--- config.mk ---
export PLATFORM = asap7
export DESIGN_NAME = pmux_csr_sequencer
export DESIGN_NICKNAME = d
export VERILOG_FILES = /design/src/rtl/pmux_csr_sequencer.sv
export SDC_FILE = /design/constraint.sdc
export NUM_CORES = 1
export LEC_CHECK = 0
export BUFFER_PORTS_ARGS = -buffer_cell BUFx2_ASAP7_75t_R
export CAP_MARGIN = 40
export CORE_ASPECT_RATIO = 1.75
export CORE_MARGIN = 0.75
export CORE_UTILIZATION = 60
export CORNER = BC
export CTS_BUF_LIST = BUFx16f_ASAP7_75t_R
export DETAILED_ROUTE_END_ITERATION = 6
export GPL_ROUTABILITY_DRIVEN = 0
export PLACE_DENSITY = 0.95
export RECOVER_POWER = 100
export SLEW_MARGIN = 10
export SYNTH_ARGS = -nofsm -noshare
export SYNTH_HDL_FRONTEND = slang
export SYNTH_SLANG_ARGS = --single-unit
--- constraint.sdc ---
# times in ps, capacitances in fF
create_clock -name clk -period 770 [get_ports clk]
set_clock_uncertainty 5 [all_clocks]
set_input_delay 115.5 -clock clk [delete_from_list [all_inputs] [get_ports clk]]
set_output_delay 115.5 -clock clk [all_outputs]
set_load 1 [all_outputs]
--- src/rtl/pmux_csr_sequencer.sv ---
// pmux_csr_sequencer: walks a pin range programming one PMUX port over the CSR bus, then reads back STS and IN
module pmux_csr_sequencer #(
  parameter logic [11:0] BASE_ADDR = 12'h910,
  parameter int NUM_PINS = 32,
  parameter int PIN_W = 5,
  parameter int TIMEOUT = 255
) (
  input  logic                clk,
  input  logic                reset,
  input  logic                start,
  input  logic [PIN_W-1:0]    first_pin,
  input  logic [PIN_W-1:0]    last_pin,
  input  logic [NUM_PINS-1:0] cfg_dir,
  input  logic [NUM_PINS-1:0] cfg_out,
  input  logic [NUM_PINS-1:0] cfg_en,
  output logic                busy,
  output logic                done,
  output logic                err,
  output logic [31:0]         sts_q,
  output logic [31:0]         in_q,
  output logic                csr_req,
  output logic                csr_we,
  output logic [11:0]         csr_addr,
  output logic [31:0]         csr_wdata,
  input  logic                csr_ack,
  input  logic [31:0]         csr_rdata
);
  localparam int CW = $clog2(TIMEOUT + 1);
  typedef enum logic [3:0] {IDLE, W_ADR, W_DIR, W_OUT, W_EN, R_STS, R_IN, GAP, FIN} state_t;
  state_t state_q, state_d, ret_q, ret_d, tgt;
  logic enter;
  logic [PIN_W-1:0] pin_q, pin_d, last_q, last_d;
  logic [NUM_PINS-1:0] dir_q, dir_d, out_q, out_d, en_q, en_d;
  logic [CW-1:0] cnt_q, cnt_d;
  logic busy_q, busy_d, done_q, done_d, err_q, err_d, req_q, req_d, we_q, we_d;
  logic [11:0] addr_q, addr_d;
  logic [31:0] wdata_q, wdata_d, sts_d, in_d;
  assign busy = busy_q;
  assign done = done_q;
  assign err = err_q;
  assign csr_req = req_q;
  assign csr_we = we_q;
  assign csr_addr = addr_q;
  assign csr_wdata = wdata_q;
  // next-state: every bus transaction is followed by GAP, which then launches the stored successor
  always_comb begin
    state_d = state_q;
    ret_d = ret_q;
    pin_d = pin_q;
    last_d = last_q;
    dir_d = dir_q;
    out_d = out_q;
    en_d = en_q;
    cnt_d = cnt_q;
    busy_d = busy_q;
    done_d = 1'b0;
    err_d = err_q;
    req_d = req_q;
    we_d = we_q;
    addr_d = addr_q;
    wdata_d = wdata_q;
    sts_d = sts_q;
    in_d = in_q;
    enter = 1'b0;
    tgt = W_ADR;
    unique case (state_q)
      IDLE: begin
        if (start && first_pin <= last_pin) begin
          pin_d = first_pin;
          last_d = last_pin;
          dir_d = cfg_dir;
          out_d = cfg_out;
          en_d = cfg_en;
          err_d = 1'b0;
          busy_d = 1'b1;
          enter = 1'b1;
        end else if (start) begin
          err_d = 1'b1;
          state_d = GAP;
          ret_d = FIN;
        end
      end
      GAP: begin
        if (ret_q == FIN) begin
          state_d = FIN;
          done_d = 1'b1;
          busy_d = 1'b0;
        end else begin
          enter = 1'b1;
          tgt = ret_q;
        end
      end
      FIN: state_d = IDLE;
      default: begin
        if (req_q && csr_ack) begin
          req_d = 1'b0;
          state_d = GAP;
          ret_d = state_q == W_ADR ? W_DIR :
                  state_q == W_DIR ? W_OUT :
                  state_q == W_OUT ? W_EN :
                  state_q == W_EN ? (pin_q == last_q ? R_STS : W_ADR) :
                  state_q == R_STS ? R_IN : FIN;
          pin_d = (state_q == W_EN && pin_q != last_q) ? pin_q + 1'b1 : pin_q;
          sts_d = state_q == R_STS ? csr_rdata : sts_q;
          in_d = state_q == R_IN ? csr_rdata : in_q;
        end else if (cnt_q == CW'(TIMEOUT - 1)) begin
          req_d = 1'b0;
          err_d = 1'b1;
          state_d = GAP;
          ret_d = FIN;
        end else begin
          cnt_d = cnt_q + 1'b1;
        end
      end
    endcase
    if (enter) begin
      state_d = tgt;
      req_d = 1'b1;
      cnt_d = '0;
      we_d = tgt != R_STS && tgt != R_IN;
      addr_d = BASE_ADDR + (tgt == W_ADR ? 12'd3 : tgt == W_DIR ? 12'd4 : tgt == W_OUT ? 12'd5 :
                            tgt == W_EN ? 12'd6 : tgt == R_STS ? 12'd2 : 12'd7);
      wdata_d = tgt == W_ADR ? 32'(pin_d) : tgt == W_DIR ? 32'(dir_q[pin_d]) :
                tgt == W_OUT ? 32'(out_q[pin_d]) : tgt == W_EN ? 32'(en_q[pin_d]) : 32'd0;
    end
  end
  // state and registered outputs; reset abandons any bus transaction immediately
  always_ff @(posedge clk or posedge reset) begin
    if (reset) begin
      state_q <= IDLE;
      ret_q <= IDLE;
      pin_q <= '0;
      last_q <= '0;
      dir_q <= '0;
      out_q <= '0;
      en_q <= '0;
      cnt_q <= '0;
      busy_q <= 1'b0;
      done_q <= 1'b0;
      err_q <= 1'b0;
      req_q <= 1'b0;
      we_q <= 1'b0;
      addr_q <= '0;
      wdata_q <= '0;
      sts_q <= '0;
      in_q <= '0;
    end else begin
      state_q <= state_d;
      ret_q <= ret_d;
      pin_q <= pin_d;
      last_q <= last_d;
      dir_q <= dir_d;
      out_q <= out_d;
      en_q <= en_d;
      cnt_q <= cnt_d;
      busy_q <= busy_d;
      done_q <= done_d;
      err_q <= err_d;
      req_q <= req_d;
      we_q <= we_d;
      addr_q <= addr_d;
      wdata_q <= wdata_d;
      sts_q <= sts_d;
      in_q <= in_d;
    end
  end
endmodule

# --- Yosys cells after proc, flatten, opt, wreduce, memory -nomap -nowiden ---
# Cells that the tools add are included.
word_totals:
  reg_bits: 235
  latchBits: 0
  ramBits: 0
  rom_bits: 0
  in_bits: 142
  out_inout_bits: 113
  word_cells: 136
  memories: 0
op_classes:
  n_addsub: 3
  mul: 0
  n_div: 0
  n_lt_le_gt_ge: 2
  n_eq_ne: 31
  n_shift: 0
  muxes: 60
  n_bitwise: 2
  reduce_logical: 21
op_table:
  columns: ["op", "count"]
  rows:
  - ["$mux W4", 17]
  - ["$mux W8", 4]
  - ["$eq A4 B3 Y1 const B", 6]
  - ["$mux W1", 20]
  - ["$mux W5", 4]
  - ["$mux W3", 6]
  - ["$eq A4 B2 Y1 const B", 4]
  - ["$bmux W1 S5", 3]
  - ["$add A12 B3 Y12 const A", 1]
  - ["$ne A2 B2 Y1 const B", 6]
  - ["$ne A3 B3 Y1 const B", 4]
  - ["$pmux W4 S3", 1]
  - ["$reduce_and A3 Y1", 4]
  - ["$reduce_and A4 Y1", 3]
  - ["$pmux W5 S2", 1]
  - ["$add A8 B1 Y8 const B", 1]
  - ["$eq A4 B1 Y1 const B", 2]
  - ["$eq A4 B4 Y1 const B", 2]
  - ["$eq A8 B8 Y1 const B", 1]
  - ["$ne A4 B3 Y1 const B", 2]
  - ["$pmux W4 S2", 1]
  - ["$lt A5 B6 Y1 const B", 1]
  - ["$pmux W1 S2", 3]
  - ["$reduce_bool A3 Y1", 2]
  - ["13 further kinds", 20]

# --- Depth between registers and ports, before layout ---
# Gate-level depths: netlist of run 1.
depth:
  word_depth: 11
  depth_mapped: 17
  mapped_depth_nobuf: 13

# --- Least setup slack after synthesis of run 1 ---
# Ideal clock, no wire load.
synth_path:
  path_type: "input -> register"
  from: "in last_pin[0]"
  to: "reg wdata_q[0], in the netlist csr_wdata[0]"
  setup_ps: 14.7
  arrival_time_ps: 389.1
  t_required_ps: 750.3
  path_slack_ps: 361.1
  cell_stages: 14
  path_buffers: 2
  cell_sequence: "INVx1 > OA211x2 > OR3x1 > AO21x2 > OA221x2 > OR2x2 > BUFx12f > BUFx6f > AO21x1 > AO21x1 > AO33x2 > OAI21x1 > AND3x1 > OA31x2"
synth_via:
  elab_chain_cells: 10
  word_cells_on_any_way: 16
  cone_classes: "order compare (1); mux (14); reduce/logical (1)"
synth_lines:
  columns: ["item", "line", "text"]
  rows:
  - ["from (decl)", "12", "input logic [PIN_W-1:0] last_pin,"]
  - ["$le A5 B5 Y1 (*)", "68", "if (start && first_pin <= last_pin) begin"]
  - ["$logic_and A1 B1 Y1 (*)", "68", null]
  - ["$mux W5", "68", null]
  - ["$pmux W5 S2", "66", "unique case (state_q)"]
  - ["$bmux W1 S5", "124", "tgt == W_OUT ? 32'(out_q[pin_d]) : tgt == W_EN ? 32'(en_q[pin_d]) : 32'd0;"]
  - ["$mux W1 (implied by the code)", "124", null]
  - ["$mux W1 (2 in a row)", "124", null]
  - ["$mux W1", "123", "wdata_d = tgt == W_ADR ? 32'(pin_d) : tgt == W_DIR ? 32'(dir_q[pin_d]) :"]
  - ["$mux W5", "123", null]
  - ["to (signal assigned)", "162", "wdata_q <= wdata_d;"]
  - ["to (decl)", "37", "logic [31:0] wdata_q, wdata_d, sts_d, in_d;"]
# Every way passes the cells marked *; elsewhere a longest branch is shown, timed or not. The select of a mux whose other input is x is not followed.
# A chain may end at the register's enable or synchronous reset.

# --- Worst setup path in the final report of run 1 ---
layout_path:
  from: "in last_pin[3]"
  to: "reg wdata_q[0], in the netlist csr_wdata[0]"
# Same word-level chain as after synthesis.

==> impl_metrics.json, run 1 <==
{
  "status": "complete, but fails checks",
  "violations": "capacitance limit, slew limit",
  "cts_root_buffer": "BUFx16f",
  "async_reset_ff_share_pct": 100,
  "start_util_pct": 60.7,
  "fp.coreArea_um2": 248,
  "layout_worst_path_cycle_share_pct": 76.8,
  "timing.rr.end": "csr_wdata[0]",
  "syn_to_final_growth_pct": 19.7,
  "startpoint_type": "input pin",
  "p_per_area_nw_per_um2": 11200,
  "hold_depth": 1,
  "dpl_cell_area_um2": 175,
  "grt_max_degree": 94,
  "min_to": "csr_addr[2]",
  "n_antenna_cell": 0,
  "ff2ff_path_depth": 14,
  "hp-class": "register to register",
  "placementRows": 77,
  "synth_ff_type": "DFFASRHQNx1",
  "final_hold_viol_count": 0,
  "synth_largest_area_cell": "DFFASRHQNx1",
  "netlist_area_um2": 151,
  "ant_nets": 0,
  "slew_headroom_pct": -23.5,
  "nets": 1551,
  "rsz0062_at_grt": "false",
  "worstSetupPathType": "input pin to register",
  "critPathSlowestCell": "INVx1",
  "htreeDepth": 4,
  "ctsResizeCount": 0,
  "drive_gt1_share_pct": 34.5,
  "drcViolationCount": 0,
  "slowest_delay_ps": 97,
  "path_cells": "BUFx2 > INVx1 > AO22x1 > OR3x1 > AO21x1 > BUFx2 > OA211x2 > OR2x2 > INVx1 > AOI21x1 > AO221x1 > AND4x1 > OA211x2 > AO221x1 > OA31x2",
  "cts_buffers": 17,
  "stdcell_area_um2": 180,
  "clkSinkCount": 200,
  "m3_length_um": 1800,
  "peakVddDrop_uv": 3380,
  "via_count": 10700,
  "viasPerCell": 6.81,
  "top_level_ports": 255,
  "ys_types": 43,
  "period_needed_ps": 591,
  "wl_m2_um": 892,
  "hold_start": "csr_addr[2]",
  "worstMarginPinSlew_ps": 395,
  "die_x_um": 13.5,
  "cts_setup_buffers": 0,
  "clock_latency_ps": 50,
  "worstPathArrival_ps": 615,
  "yosys_warnings": 1,
  "synthCells": 1024,
  "portBuffers": 221,
  "grt_pass1_vias": 10300,
  "synth_top_area_share_pct": 50.3,
  "hpwl_um": 2480,
  "drt-initial-drc-count": 269,
  "cts_tree": "done",
  "r2r-start": "state_q[0]",
  "dieArea_um2": 303,
  "wl_per_cell_um": 2.05,
  "ys_seq_area_share_pct": 50.3,
  "grt_pass1_wl_um": 5010,
  "required_ps": 794,
  "track_usage_pct": 13.1,
  "wl_m4_um": 392,
  "p_leak_uw": 0.0896,
  "grt_overflow": 0,
  "setup_viol": 0,
  "fmax_mhz": 1690,
  "tns_ps": 0,
  "post_synth_main_area_contributors": "DFFASRHQNx1 (50%), NAND2x1 (12%), OA21x2 (12%)",
  "end_kind": "register",
  "routed_wl_um": 3230,
  "cts_max_path_buffers": 2,
  "place_ws_ps": 259,
  "clk_pin_slew_ps": 10,
  "die_y_um": 22.5,
  "syn_area_per_cell_um2": 0.147,
  "slew_violations": 94,
  "cap_viol_max_count": 1,
  "rrSetupSlack_ps": 184,
  "hold_buffers": 0,
  "first_pass_iters": 4,
  "ys_seq_elements": 200,
  "path_max_fanout": 50,
  "timing.final.ws_setup_ps": 179
}
==> worst max-delay path: cells and delay by family <==
family	cells	cell delay, ps
buffers and inverters	4	184
AO/OA/AOI/OAI	8	194
AND/OR/NAND/NOR	3	96
==> flip-flops by register name, indices dropped and copies added (netlist names) <==
name       flops
err            1
done           1
csr_req        1
busy           1
csr_we         1
ret_q          4
sts_q         32
in_q          32
en_q          32
pin_q          5
out_q         32
csr_wdata      5
state_q        4
csr_addr       4
dir_q         32
last_q         5
cnt_q          8
==> layer usage <==
layer	share of wire, %	GRT usage (%)
M2	28	23.9
M3	56	30.1
M4	12	5.69
M5	4.3	4.46
M6	0	0
M7	0	0
==> final cells by class <==
type	instances	area (um2)
multi-input cells	607	61.0
flip-flops and latches	200	75.8
inverters	119	5.22
tie cells	233	10.2
well taps	154	4.49
fillers	1204	67.8
clock buffers	17	5.45
repair buffers	231	16.9
clock inverters	15	1.28
==> cell families (layout without fill, tap and decap cells) <==
family | count (synthesis) | count (layout) | synth area share, %
XOR/XNOR | 10 | 10 | 1.06
other | 2 | 233 | 0.0581
AO/OA/AOI/OAI | 313 | 313 | 22.6
AND/OR/NAND/NOR | 284 | 284 | 16.9
buffers and inverters | 215 | 382 | 9.06
flip-flops | 200 | 200 | 50.3
==> synth_stat cells (5+ instances only) <==
master         n
AND3x1        15
AO221x1       10
DFFASRHQNx1  200
AO21x1        47
OAI22x1        5
AOI21x1       27
AO33x2         7
AOI211x1       5
AO32x1         8
OA211x2       13
OR5x1          5
BUFx6f        13
OR2x2          8
AND2x2        13
OA21x2       173
OAI21x1       10
AND4x1         7
OR4x1          7
XOR2x2         5
BUFx2         78
NAND2x1      212
XNOR2x2        5
INVx1        114
OR3x1         11
==> cell usage in the layout (no fill, tap or decap), drive strengths merged, types with 11 or more instances in the layout <==
cell type / instances
INV: 133
OA211: 13
DFFASRHQN: 200
AND2: 14
TIELO: 33
AO21: 48
AND3: 16
BUF: 248
AOI21: 27
OA21: 173
TIEHI: 200
OR3: 11
NAND2: 213
==> through the flow <==
stage / instances / utilization [%] / hold WS (ps) / power (uW)
2_1_floorplan: 1255 / - / 31.0 / 1520
3_3_place_gp: 1538 / 70.0 / 32.4 / 1630
3_5_place_dp: 1543 / 70.6 / 32.6 / 1650
4_1_cts: 1575 / 73.3 / 33.1 / 2020
5_1_grt: 1576 / 72.7 / 34.3 / 2070
6_report: 1576 / 72.7 / 33.2 / 2020
==> worst max path at each step <==
stage,start,end,slack (ps),cells past startpoint
6_report,last_pin[3],csr_wdata[0],179,15
3_3_place_gp,last_pin[0],csr_wdata[0],221,15
4_1_cts,last_pin[0],csr_wdata[0],303,15
3_5_place_dp,last_pin[0],csr_wdata[0],259,15
2_1_floorplan,reset,busy,271,1
5_1_grt,last_pin[3],csr_wdata[0],169,15
==> where the power goes <==
group	total (uW)	internal, uW	leakage, uW	switching, uW
clock	372	211	0.00626	161
sequential	819	652	0.0245	167
combinational	831	460	0.0588	371
(Power assumes the default switching activity.)
==> run 2, diff against run 1 <==
Settings changed: CORE_UTILIZATION 60 to 56, PLACE_DENSITY 0.95 to 0.91.
Clock period 770 ps to 569 ps, I/O delays scaled along.
==> run 2 against run 1 <==
The run now ends clean. Setup slack worse by 88 ps. Routed wire length is 0.96% higher. Largest power group unchanged. Highest routed layer unchanged. Final cell count is 0.38% higher. Critical path type is now register to register.
==> impl_metrics.json, run 2 (synthesized netlist as in run 1, its figures left out) <==
{
  "status": "completed",
  "p_int_uw": 1780,
  "stdcell_area_um2": 181,
  "required_ps": 607,
  "layout_worst_path_cycle_share_pct": 84.0,
  "p_leak_uw": 0.0902,
  "tns_ps": 0,
  "p_per_area_nw_per_um2": 15100,
  "final_hold_viol_count": 0,
  "first_pass_iters": 4,
  "portBuffers": 221,
  "path_max_fanout": 37,
  "fmax_mhz": 2090,
  "mostFrequentLayoutCells": "BUFx2 (231), NAND2x1 (213), DFFASRHQNx1 (200), TIEHIx1 (200), OA21x2 (173)",
  "viasPerCell": 6.66,
  "dpl_cell_area_um2": 175,
  "crit_buf_inv": 1,
  "ctsResizeCount": 0,
  "placementRows": 80,
  "ant_nets": 0,
  "cts_tree": "done",
  "cts_root_buffer": "BUFx16f",
  "grt_pass1_wl_um": 5090,
  "clk_pin_slew_ps": 11,
  "path_cells": "AND3x1 > AND2x2 > NAND2x1 > AO21x2 > OA221x2 > OR2x2 > INVx6 > NAND2x1 > AO33x2 > OR4x1 > OA21x2 > AND4x1 > OA31x2",
  "swShare_pct": 34.6,
  "n_antenna_cell": 0,
  "fp.coreArea_um2": 267,
  "cap_viol_max_count": 0,
  "clkSinkCount": 200,
  "hp-class": "register to register",
  "m3_length_um": 1820,
  "drt-initial-drc-count": 240,
  "power_uw": 2730,
  "cts_max_path_buffers": 2,
  "cts_buffers": 17,
  "setup_viol": 0,
  "final_common_cell": "BUFx2",
  "hold_buffers": 0,
  "grt_pass1_vias": 10300,
  "via_count": 10500,
  "slowest_delay_ps": 68,
  "nets": 1552,
  "track_usage_pct": 12.5,
  "critPathSlowestCell": "DFFASRHQNx1",
  "die_x_um": 13.9,
  "wl_per_cell_um": 2.06,
  "die_y_um": 23.2,
  "dieArea_um2": 322,
  "power_frac_seq_pct": 40.6,
  "power.share.clock_pct": 18.4,
  "top_level_ports": 255,
  "clock_latency_ps": 51,
  "wl_m2_um": 929,
  "comb_power_share_pct": 41.1,
  "peakVddDrop_uv": 4450,
  "drive_gt1_share_pct": 34.7,
  "worstMarginPinSlew_ps": 270,
  "period_needed_ps": 478,
  "grt_max_degree": 71,
  "slew_violations": 0,
  "critPathTopFamily": "simple AND/OR/NAND/NOR gates",
  "wl_m4_um": 394,
  "rsz0062_at_grt": "false",
  "drcViolationCount": 0,
  "syn_to_final_growth_pct": 19.9,
  "utilization_pct": 67.6,
  "cp_common_cell": "NAND2x1",
  "startpoint_type": "register",
  "hpwl_um": 2540,
  "grt_overflow": 0,
  "start_util_pct": 56.4,
  "routed_wl_um": 3260,
  "worstPathArrival_ps": 516,
  "slew_headroom_pct": 15.7,
  "end_kind": "register",
  "htreeDepth": 4,
  "switchingPower_uw": 944,
  "worstSetupPathType": "register to register",
  "cts_setup_buffers": 0
}
## run 2: area by class of cell
cell class / instances / area, um2
tie cells: 233 / 10.2
well taps: 160 / 4.67
multi-input cells: 607 / 60.9
clock inverters: 14 / 1.05
flip-flops and latches: 200 / 75.8
clock buffers: 17 / 5.45
fillers: 1339 / 86.5
inverters: 119 / 5.39
repair buffers: 232 / 17.2
## run 2: power by group through the flow
stage	Sequential (uW)	Combinational, uW	Clock [uW]
after global routing	1120	1160	520
after CTS	1110	1120	502
after detailed placement	1110	1110	0
after floorplan	1070	989	0
final	1110	1120	501
after global placement	1110	1090	0
## run 2: final timing paths
check / from / to / slack, ps / cells after the start
max: state_q[0] / csr_wdata[0] / 91 / 13
min: csr_addr[8] / csr_addr[8] / 33 / 1
max reg2reg: state_q[0] / csr_wdata[0] / 91 / 13
min reg2reg: csr_addr[8] / csr_addr[8] / 33 / 1
max in group asynchronous: reset / dir_q[1] / 254 / 4
min in group asynchronous: reset / sts_q[6] / 71 / 2
## run 2: layer usage
| metal | vias to the layer above | global-route usage, % | part of all wire (%) |
|---|---|---|---|
| M1 | 3886 | - | - |
| M2 | 5714 | 23.4 | 29 |
| M3 | 807 | 28.8 | 56 |
| M4 | 137 | 5.05 | 12 |
| M5 | 0 | 3.82 | 3.7 |
| M6 | 0 | 0 | 0 |
| M7 | - | 0 | 0 |
## run 2: per-stage QoR
| step | setup WS [ps] | cells | hold WS [ps] |
|---|---|---|---|
| 5_1_grt | 80.3 | 1582 | 34.2 |
| 2_1_floorplan | 100 | 1255 | 31.0 |
| 3_3_place_gp | 87.3 | 1547 | 32.6 |
| 6_report | 91.2 | 1582 | 32.9 |
| 3_5_place_dp | 79.9 | 1550 | 32.5 |
| 4_1_cts | 112 | 1581 | 33.0 |
